**src/rtl/fifo_ptr_ctrl.sv**
```systemverilog
// fifo_ptr_ctrl: pointer and flag controller for a circular buffer on an external
// synchronous dual-port RAM. There is no data path here; only addresses, enables and status.
// Ports:
//   clk, rst          clock and asynchronous active-high reset
//   clr               synchronous clear of pointers and error flags (beats push/pop)
//   push, pop         write / read requests (strobes, or levels when EDGE_DET=1)
//   wr_en, wr_addr    RAM write enable and address (combinational, same cycle as request)
//   rd_en, rd_addr    RAM read enable and address (combinational, same cycle as request)
//   count             entries stored, 0..DEPTH
//   full, empty       count==DEPTH / count==0
//   almost_full       count >= AF_LEVEL
//   almost_empty      count <= AE_LEVEL
//   overflow          sticky: a push was rejected
//   underflow         sticky: a pop was rejected
module fifo_ptr_ctrl #(
  parameter int unsigned ADDR_W   = 3,
  parameter int unsigned AF_LEVEL = 6,
  parameter int unsigned AE_LEVEL = 2,
  parameter int unsigned EDGE_DET = 0
) (
  input  logic              clk,
  input  logic              rst,
  input  logic              clr,
  input  logic              push,
  input  logic              pop,
  output logic              wr_en,
  output logic [ADDR_W-1:0] wr_addr,
  output logic              rd_en,
  output logic [ADDR_W-1:0] rd_addr,
  output logic [ADDR_W:0]   count,
  output logic              full,
  output logic              empty,
  output logic              almost_full,
  output logic              almost_empty,
  output logic              overflow,
  output logic              underflow
);

  localparam int unsigned PTR_W = ADDR_W + 1;
  localparam int unsigned DEPTH = 1 << ADDR_W;

  logic [PTR_W-1:0] wr_ptr_q, wr_ptr_d;
  logic [PTR_W-1:0] rd_ptr_q, rd_ptr_d;
  logic             push_dly_q, push_dly_d;
  logic             pop_dly_q, pop_dly_d;
  logic             ovf_q, ovf_d;
  logic             unf_q, unf_d;
  logic             push_req, pop_req;

  // Request qualification: optional rising-edge detect so a held key is one request.
  assign push_req = (EDGE_DET != 0) ? (push & ~push_dly_q) : push;
  assign pop_req  = (EDGE_DET != 0) ? (pop  & ~pop_dly_q)  : pop;

  // Status decode from the registered pointers; MSB is the wrap bit.
  assign count        = wr_ptr_q - rd_ptr_q;
  assign empty        = (wr_ptr_q == rd_ptr_q);
  assign full         = (wr_ptr_q[ADDR_W] != rd_ptr_q[ADDR_W]) &&
                        (wr_ptr_q[ADDR_W-1:0] == rd_ptr_q[ADDR_W-1:0]);
  assign almost_full  = (count >= PTR_W'(AF_LEVEL));
  assign almost_empty = (count <= PTR_W'(AE_LEVEL));

  // Same-cycle acceptance; full/empty gating keeps read and write off the same address.
  assign wr_en   = push_req & ~full  & ~clr;
  assign rd_en   = pop_req  & ~empty & ~clr;
  assign wr_addr = wr_ptr_q[ADDR_W-1:0];
  assign rd_addr = rd_ptr_q[ADDR_W-1:0];

  assign overflow  = ovf_q;
  assign underflow = unf_q;

  // Next-state: pointer advance, sticky errors, edge-detect history.
  always_comb begin
    wr_ptr_d   = wr_ptr_q + PTR_W'(wr_en);
    rd_ptr_d   = rd_ptr_q + PTR_W'(rd_en);
    ovf_d      = ovf_q | (push_req & full  & ~clr);
    unf_d      = unf_q | (pop_req  & empty & ~clr);
    push_dly_d = push;
    pop_dly_d  = pop;
    if (clr) begin
      wr_ptr_d = '0;
      rd_ptr_d = '0;
      ovf_d    = 1'b0;
      unf_d    = 1'b0;
    end
  end

  // State registers.
  always_ff @(posedge clk or posedge rst) begin
    if (rst) begin
      wr_ptr_q   <= '0;
      rd_ptr_q   <= '0;
      push_dly_q <= 1'b0;
      pop_dly_q  <= 1'b0;
      ovf_q      <= 1'b0;
      unf_q      <= 1'b0;
    end else begin
      wr_ptr_q   <= wr_ptr_d;
      rd_ptr_q   <= rd_ptr_d;
      push_dly_q <= push_dly_d;
      pop_dly_q  <= pop_dly_d;
      ovf_q      <= ovf_d;
      unf_q      <= unf_d;
    end
  end

  // Sanity: DEPTH must fit the count width used for the level compares.
  if (DEPTH > (1 << 10)) begin : g_depth_chk
    $error("fifo_ptr_ctrl: ADDR_W out of range");
  end

endmodule
```
**config.mk**
```make
export PLATFORM = asap7
export DESIGN_NAME = fifo_ptr_ctrl
export DESIGN_NICKNAME = d
export VERILOG_FILES = /design/src/rtl/fifo_ptr_ctrl.sv
export SDC_FILE = /design/constraint.sdc
export NUM_CORES = 1
export LEC_CHECK = 0
export BUFFER_PORTS_ARGS = -buffer_cell BUFx2_ASAP7_75t_R
export CAP_MARGIN = 20
export CORE_MARGIN = 1.2
export CORE_UTILIZATION = 51
export CORNER = TC
export DETAILED_ROUTE_END_ITERATION = 16
export PLACE_DENSITY = 0.79
export REMOVE_ABC_BUFFERS = 1
export SYNTH_ARGS = -nofsm -noshare
export SYNTH_HDL_FRONTEND = slang
export SYNTH_SLANG_ARGS = --single-unit
```
**constraint.sdc**
```tcl
# times in ps, capacitances in fF
create_clock -name clk -period 340 [get_ports clk]
set_clock_uncertainty 10 [all_clocks]
set_input_delay 34 -clock clk [delete_from_list [all_inputs] [get_ports clk]]
set_output_delay 34 -clock clk [all_outputs]
set_load 2 [all_outputs]
```
==> results of run 1 <==
==> synth_stat cells (2+ instances only) <==
| cell | count |
|---|---|
| AO21x1 | 5 |
| OAI21x1 | 4 |
| OR3x1 | 3 |
| INVx1 | 13 |
| OA211x2 | 3 |
| BUFx2 | 6 |
| AOI211x1 | 2 |
| INVx4 | 2 |
| AND3x1 | 2 |
| OR2x2 | 2 |
| DFFASRHQNx1 | 10 |
| FAx1 | 2 |
| NOR2x1 | 2 |
| AND3x2 | 3 |
| OR4x2 | 2 |
| XNOR2x2 | 2 |
| NAND2x1 | 3 |
| AND2x2 | 3 |
| XOR2x2 | 3 |
==> sequential cells by signal, indices dropped and copies added, names as in the netlist <==
name / flops
overflow: 1
rd_ptr_q: 4
underflow: 1
wr_ptr_q: 4
==> per-stage QoR <==
step / TNS (ps) / hold slack [ps] / area, µm²
after detailed placement: 0 / 47.0 / 13.1
after CTS: 0 / 1.34 / 13.7
after global routing: -0.636 / 0.678 / 14.0
after global placement: 0 / 46.0 / 13.1
final: 0 / 1.25 / 14.0
after floorplan: 0 / 23.6 / 10.5
==> repair_timing <==
item                       CTS  global route
gates resized for setup      0             2
pin swaps                    1             2
setup buffers                5             2
setup endpoints to repair    3             2
==> layout make-up <==
cell class	count	area [µm²]	share of cell area (%)
multi-input combinational	47	5.38	38.6
clock buffer	3	0.219	1.57
sequential	10	3.79	27.2
timing repair buffer	30	2.32	16.6
tap	32	0.933	6.69
tie	10	0.437	3.13
inverter	16	0.875	6.27
==> logic make-up after synthesis <==
logic type               count (synthesis)  share of synthesized area, %
other                                    1                         0.416
flip-flops                              10                          36.1
buffers and inverters                   22                          12.3
AND/OR/NAND/NOR                         23                          20.7
AO/OA/AOI/OAI                           16                          17.3
adder cells (fa/ha/maj)                  2                          3.88
XOR/XNOR                                 6                          9.29
==> power breakdown <==
group / internal, µW / switching, µW
Clock: 9.08 / 11.1
Sequential: 22.7 / 1.16
Combinational: 16.3 / 20.2
Total: 48.1 / 32.4
==> worst max-delay path by stage <==
stage | from | to | cells past startpoint
after floorplan | rd_ptr_q[0]$_DFF_PP0_ | almost_full | 5
after global placement | rd_ptr_q[0]$_DFF_PP0_ | almost_full | 6
after detailed placement | rd_ptr_q[0]$_DFF_PP0_ | almost_full | 6
after CTS | rd_ptr_q[0]$_DFF_PP0_ | almost_full | 7
after global routing | rd_ptr_q[0]$_DFF_PP0_ | almost_empty | 7
final | wr_ptr_q[0]$_DFF_PP0_ | rd_en | 6
==> per-layer routing <==
metal	part of all wire [%]	up-vias	GRT usage (%)
M7	0	-	0
M6	0	0	0
M5	4.8	0	2.96
M4	7.2	13	2.12
M3	49	51	10.6
M2	39	470	12.0
M1	-	314	-
==> worst max-delay path: cells and delay by family, from the launching register on <==
| kind | cells | cell delay, ps |
|---|---|---|
| simple gates | 2 | 93 |
| flops | 1 | 69 |
| xor+xnor | 1 | 25 |
| buf+inv | 3 | 59 |
==> cell usage in the layout (no fill, tap or decap) <==
cell type	n
AO21x1	5
OR4x2	2
DFFASRHQNx1	10
INVx6	1
AND2x2	3
OR5x1	1
OR3x1	3
AND3x1	2
INVx2	1
AOI21x1	1
NOR2x1	2
XNOR2x2	2
XNOR2x1	1
BUFx2	24
INVx4	2
FAx1	2
AOI211x1	2
BUFx3	9
AND4x1	1
AND3x2	3
NAND2x1	3
OAI21x1	4
XOR2x2	3
TIEHIx1	10
OR4x1	1
OA211x2	3
INVx1	12
OR2x2	2
OA21x2	1
==> flow_metrics.tcl, run 1 <==
set metrics [dict create \
    outcome "finished clean" \
    wl_per_cell_um 1.41 \
    grt_pass1_vias 774 \
    ant_nets 0 \
    maxCapViolations 0 \
    cp_max_fo 6 \
    rr_worst_depth 7 \
    start_util_pct 54.3 \
    ys_seq_area_share_pct 36.1 \
    cp-start-kind "flop" \
    drc_errors 0 \
    nFillCells 115 \
    area_growth_pct 32.7 \
    final_nets 125 \
    hold_viol_final 0 \
    synth-seq-cells 10 \
    period_share_pct 97.1 \
    ys_async_sr_fraction_pct 100 \
    worstPathArrival_ps 286 \
    firstDrtPassIters 1 \
    htree_levels 1 \
    grt_first_pass_wirelength_um 345 \
    rows 16 \
    synth_largest_area_cell "DFFASRHQNx1" \
    worstReg2RegEnd "rd_ptr_q[2]$_DFF_PP0_" \
    place.gp.congestion 0.494 \
    cp-end-kind "output port" \
    setup_violations 0 \
    antenna_cells 0 \
    grt-ovfl-total 0 \
    fin_cells 148 \
    fin_util_pct 72.1 \
    wl_m4_um 15 \
    clk_pin_slew_ps 18 \
    p_leak_uw 0.0117 \
    die-width_um 6.94 \
    ir_drop_mv 1.74 \
    dieArea_um2 48.2 \
    slew_headroom_pct 72.7 \
    tightest_slew_ps 87.3 \
    ios 23 \
    cts_tree "built" \
    die_h_um 6.94 \
    synthesis.area_um2 10.5 \
    required_ps 296 \
    synth_ff_type "DFFASRHQNx1" \
    final_layout_size_suffix_gt1_share_pct 48.3 \
    synth_cells 80 \
    cp_slowest_cell "DFFASRHQNx1" \
    post-route-min-period_ps 330 \
    yosys-top-cells-area "DFFASRHQNx1 36%, INVx1 5.4%, XOR2x2 4.6%" \
    clockRootBuffer "BUFx2" \
    holdCritPathClass "input port to asynchronous set/reset pin" \
    dr_wl_m3_um 102 \
    cts_buffers 3 \
    cp_cell_sequence "BUFx3 > XNOR2x1 > INVx4 > OR4x2 > AND3x2 > BUFx2" \
    timing.rr.start "wr_ptr_q[0]$_DFF_PP0_" \
    clk_latency_ps 39 \
    yosys_warnings 1 \
    synthDominantCellAreaShare_pct 36.1 \
    finalPower_uw 80.5 \
    slew_violations 0 \
    via_per_inst 5.73 \
    place_inst 138 \
    crit_type "flop to output port" \
    track_usage_pct 5.63 \
    portBuffers 22 \
    place_hpwl_um 163 \
    drt_iter0_drc 0 \
    ctsHoldBuffers 0 \
    post-place-ws_ps 12.0 \
    clock-sinks 10 \
    drt_wl_total_um 209 \
    syn_area_per_cell_um2 0.131 \
    wl_m2_um 81 \
    yosys.cell_types.count 27 \
    core-area_um2 19.4 \
    cpPeakStageDelay_ps 69 \
    grt_max_degree 11 \
    r2r_slack_ps 57 \
    power.density_mw_per_mm2 5770 \
    setup_ws_ps 9.81 \
    dr_total_vias 848 \
    max_clock_freq_mhz 3030 \
    cts.path.max_buffers 2 \
]
Note: power is estimated with default switching activity, not from simulation.
==> inputs of run 2 (changes only) <==
CORE_MARGIN = unset   (was 1.2)
GPL_TIMING_DRIVEN = 0   (was unset)
==> flow_metrics.tcl, run 2 (synthesis gave the netlist of run 1 again) <==
set metrics [dict create \
    setup_tns_ps 0 \
    rsz0062_at_grt "false" \
    critPathLaunch "rd_ptr_q[1]$_DFF_PP0_" \
    htree_levels 1 \
    rows 16 \
    drt_wl_total_um 203 \
    path_buf_inv 2 \
    r2r_slack_ps 57 \
    clk_pin_slew_ps 20 \
    die-width_um 6.54 \
    path_depth 5 \
    final_layout_size_suffix_gt1_share_pct 48.7 \
    ant_nets 0 \
    wl_m4_um 17 \
    post-route-min-period_ps 331 \
    maxCapViolations 0 \
    max_clock_freq_mhz 3020 \
    via_per_inst 5.55 \
    cp_max_fo 6 \
    clk_latency_ps 40 \
    p_leak_uw 0.0119 \
    cts_buffers 3 \
    slew_violations 0 \
    cpPeakStageDelay_ps 76 \
    crit_type "flop to output port" \
    clock-sinks 10 \
    cp_cell_sequence "BUFx3 > XOR2x2 > OR4x2 > AND3x2 > BUFx2" \
    largestRegisters "rd_ptr_q x4, wr_ptr_q x4" \
    grt_max_degree 11 \
    setup_ws_ps 8.76 \
    finalPower_uw 91.3 \
    grt-ovfl-total 0 \
    layout_common_cells "26 x BUFx2, 12 x INVx1, 10 x DFFASRHQNx1, 10 x TIEHIx1, 7 x BUFx3" \
    dr_total_vias 827 \
    drc_errors 0 \
    worstReg2RegEnd "rd_ptr_q[2]$_DFF_PP0_" \
    wl_per_cell_um 1.36 \
    post-place-ws_ps 13.9 \
    track_usage_pct 6.07 \
    final_nets 125 \
    area_growth_pct 34.1 \
    dr_wl_m3_um 99 \
    ios 23 \
    drt_iter0_drc 24 \
    tightest_slew_ps 85.8 \
    setup_violations 0 \
    worstPathArrival_ps 287 \
    period_share_pct 97.4 \
    dieArea_um2 42.8 \
    portBuffers 22 \
    ir_drop_mv 2.49 \
    hold_viol_final 0 \
    power.density_mw_per_mm2 6480 \
    required_ps 296 \
    cts_tree "built" \
    place.gp.congestion 0.480 \
    outcome "finished clean" \
    die_h_um 6.54 \
    holdCritPathClass "input port to flop" \
    start_util_pct 54.3 \
    antenna_cells 0 \
    wl_m2_um 74 \
    clockRootBuffer "BUFx2" \
    cp-end-kind "output port" \
    final_common_cell "BUFx2" \
    place_hpwl_um 155 \
    grt_pass1_vias 715 \
    crit_family "simple AND/OR/NAND/NOR gates" \
    cp_slowest_cell "DFFASRHQNx1" \
    slew_headroom_pct 73.2 \
    rr_worst_depth 7 \
    timing.rr.start "wr_ptr_q[0]$_DFF_PP0_" \
    firstDrtPassIters 2 \
    crit_end "rd_en" \
    cts.path.max_buffers 2 \
    cp-start-kind "flop" \
    core-area_um2 19.4 \
    whs_ps 13.5 \
    grt_first_pass_wirelength_um 327 \
]
==> run 2: cell types whose count changed in the layout (fill, tap and decap cells not counted) <==
cell,delta
BUFx3,-2
BUFx2,+2
BUFx8,+1
==> run 2: area by class of cell <==
cell class                      instances  area (µm²)
Multi-Input combinational cell         47        5.38
Timing Repair Buffer                   30        2.29
Tap cell                               32       0.933
Sequential cell                        10        3.79
Inverter                               16       0.875
Clock buffer                            4       0.394
Fill cell                             104        5.26
Tie cell                               10       0.437
==> run 2: per-stage QoR <==
stage          instances  utilization [%]  cell area, µm²
6_report             149             72.8            14.1
5_1_grt              149             72.8            14.1
4_1_cts              147             71.9            13.9
3_5_place_dp         137             67.2            13.0
3_3_place_gp         137             67.2            13.0
2_1_floorplan         83                -            10.5
==> run 2: worst min-delay path by stage <==
stage	startpoint	to	slack, ps	cells after the start
final	clr	rd_ptr_q[0]$_DFF_PP0_	13	3
after global routing	clr	rd_ptr_q[0]$_DFF_PP0_	13	3
after CTS	clr	rd_ptr_q[0]$_DFF_PP0_	14	3
after detailed placement	rst	rd_ptr_q[3]$_DFF_PP0_	46	2
after global placement	rst	wr_ptr_q[3]$_DFF_PP0_	46	2
after floorplan	rst	overflow$_DFF_PP0_	24	1
==> run 2: layer usage <==
metal | vias to the layer above | GRT usage [%] | share of wire (%)
M1 | 315 | - | -
M2 | 444 | 12.8 | 36
M3 | 53 | 11.9 | 49
M4 | 15 | 1.90 | 8.4
M5 | 0 | 3.07 | 4.9
M6 | 0 | 0 | 0
M7 | - | 0 | 0
==> run 2: timing repair <==
| action | in CTS | in global routing |
|---|---|---|
| setup endpoints to repair | 3 | 2 |
| setup buffers | 5 | 2 |
| hold endpoints to repair | 6 | 0 |
| resized for setup | 1 | 0 |
| hold buffers | 1 | 0 |
| pin swaps | 2 | 2 |
==> run 2: worst min-delay path, stage by stage <==
cell and delay, ps:
BUFx2 20, AOI21x1 9, OA21x2 16
==> run 2: where the power goes <==
part / internal, µW / switching (µW) / leakage (µW)
Combinational: 16.0 / 19.9 / 0.00994
Clock: 18.8 / 12.8 / 0.000443
Sequential: 22.6 / 1.14 / 0.00146
Total: 57.4 / 33.9 / 0.0119
==> inputs of run 3 (changes only) <==
CTS_BUF_LIST = BUFx16f_ASAP7_75t_R   (was unset)
==> flow_metrics.tcl, run 3 (synthesis gave the netlist of run 1 again) <==
set metrics [dict create \
    cp-end-kind "output port" \
    wl_m4_um 17 \
    clk_pin_slew_ps 8 \
    hold_viol_final 0 \
    switching_share_pct 28.2 \
    slew_violations 0 \
    via_per_inst 5.54 \
    area_growth_pct 37.7 \
    portBuffers 22 \
    antenna_cells 0 \
    tightest_slew_ps 85.0 \
    place.gp.congestion 0.480 \
    firstDrtPassIters 2 \
    clkPwrFrac_pct 57.4 \
    ir_drop_mv 6.64 \
    r2r_slack_ps 60 \
    largestRegisters "rd_ptr_q x4, wr_ptr_q x4" \
    max_clock_freq_mhz 3090 \
    drt_wl_total_um 203 \
    core-area_um2 19.4 \
    timing.rr.start "wr_ptr_q[0]$_DFF_PP0_" \
    wl_m2_um 74 \
    outcome "finished clean" \
    place_hpwl_um 155 \
    cp-start-kind "flop" \
    maxCapViolations 0 \
    clk_latency_ps 35 \
    holdCritPathClass "input port to asynchronous set/reset pin" \
    setup_violations 0 \
    ios 23 \
    setup_tns_ps 0 \
    worstReg2RegEnd "rd_ptr_q[2]$_DFF_PP0_" \
    die-width_um 6.54 \
    period_share_pct 95.2 \
    layout_common_cells "22 x BUFx2, 12 x INVx1, 10 x DFFASRHQNx1, 10 x TIEHIx1" \
    rr_worst_depth 7 \
    final_layout_size_suffix_gt1_share_pct 47.4 \
    clockRootBuffer "BUFx16f" \
    wl_per_cell_um 1.39 \
    cts_buffers 3 \
    finalPower_uw 139 \
    crit_end "almost_full" \
    cts_tree "built" \
    final_nets 122 \
    drc_errors 0 \
    rsz0062_at_grt "false" \
    p_leak_uw 0.0126 \
    cp_max_fo 4 \
    worstPathArrival_ps 280 \
    post-place-ws_ps 13.9 \
    die_h_um 6.54 \
    setup_ws_ps 16.4 \
    critPathLaunch "rd_ptr_q[0]$_DFF_PP0_" \
    ant_nets 0 \
    fin_area_um2 14.5 \
    post-route-min-period_ps 324 \
    dieArea_um2 42.8 \
    seq_power_share_pct 17.4 \
    switching_power_uw 39.2 \
    place_area_um2 13.0 \
    cts.path.max_buffers 2 \
    ctsHoldBuffers 0 \
    internal-power_uw 99.9 \
    start_util_pct 54.3 \
    grt_max_degree 11 \
    required_ps 296 \
    track_usage_pct 6.28 \
    crit_type "flop to output port" \
    dr_total_vias 809 \
    slew_headroom_pct 73.4 \
    power.density_mw_per_mm2 9610 \
    combPwrFrac_pct 25.2 \
    grt_first_pass_wirelength_um 336 \
    htree_levels 1 \
    final_common_cell "BUFx2" \
    grt-ovfl-total 0 \
    grt_pass1_vias 734 \
    drt_iter0_drc 27 \
    clock-sinks 10 \
    dr_wl_m3_um 102 \
    rows 16 \
    nFillCells 101 \
]
==> run 3: cell types whose count changed in the layout (fill, tap and decap cells not counted), sizes merged <==
cell / delta
INV: +1
BUF: -4
==> run 3: repair_timing <==
item / 4_1_cts / 5_1_grt
gates cloned: 0 / 0
resized for setup: 0 / 1
pin swaps: 1 / 1
endpoints found under the setup margin: 3 / 2
setup buffers: 5 / 0
==> run 3: power by group through the flow <==
| stage | clock, µW | sequential (µW) | combinational (µW) |
|---|---|---|---|
| finish | 79.9 | 24.2 | 35.0 |
| global route | 82.1 | 24.3 | 36.8 |
| CTS | 80.2 | 24.1 | 35.4 |
| detailed placement | 0 | 25.3 | 32.1 |
| global placement | 0 | 25.3 | 31.6 |
| floorplan | 0 | 25.0 | 22.1 |
==> run 3: stage by stage <==
| stage | hold WS, ps | utilization, % | std cells |
|---|---|---|---|
| finish | 7.89 | 74.8 | 146 |
| global route | 9.52 | 74.8 | 146 |
| CTS | 9.17 | 74.7 | 146 |
| detailed placement | 46.3 | 67.2 | 137 |
| global placement | 45.7 | 67.2 | 137 |
| floorplan | 23.6 | - | 83 |
==> run 3: final cells by class <==
cell class	instances	area, µm²	share of cell area, %
Clock buffer	3	0.962	6.65
Clock inverter	1	0.0583	0.403
Inverter	16	0.875	6.04
Multi-Input combinational cell	47	5.38	37.2
Sequential cell	10	3.79	26.2
Tap cell	32	0.933	6.45
Tie cell	10	0.437	3.02
Timing Repair Buffer	27	2.04	14.1
==> run 3: worst min-delay path by stage <==
stage	startpoint	endpoint	slack, ps	cells past startpoint
floorplan	rst	overflow$_DFF_PP0_	24	1
global placement	rst	wr_ptr_q[3]$_DFF_PP0_	46	2
detailed placement	rst	rd_ptr_q[3]$_DFF_PP0_	46	2
CTS	rst	rd_ptr_q[2]$_DFF_PP0_	9	2
global route	rst	rd_ptr_q[2]$_DFF_PP0_	10	2
finish	rst	overflow$_DFF_PP0_	8	2
==> run 3: worst max-delay path, cell delays in order (launching register included) <==
cell         delay [ps]
DFFASRHQNx1          63
INVx2                18
NAND2x1              14
FAx1                 29
FAx1                 51
BUFx3                28
AO21x1               20
BUFx2                21
==> run 3: metal layers <==
metal,vias to the layer above,share of wire (%),GRT usage [%]
M1,309,-,-
M2,434,36,12.5
M3,51,50,12.7
M4,15,8.4,3.20
M5,0,4.4,2.36
M6,0,0,0
M7,-,0,0
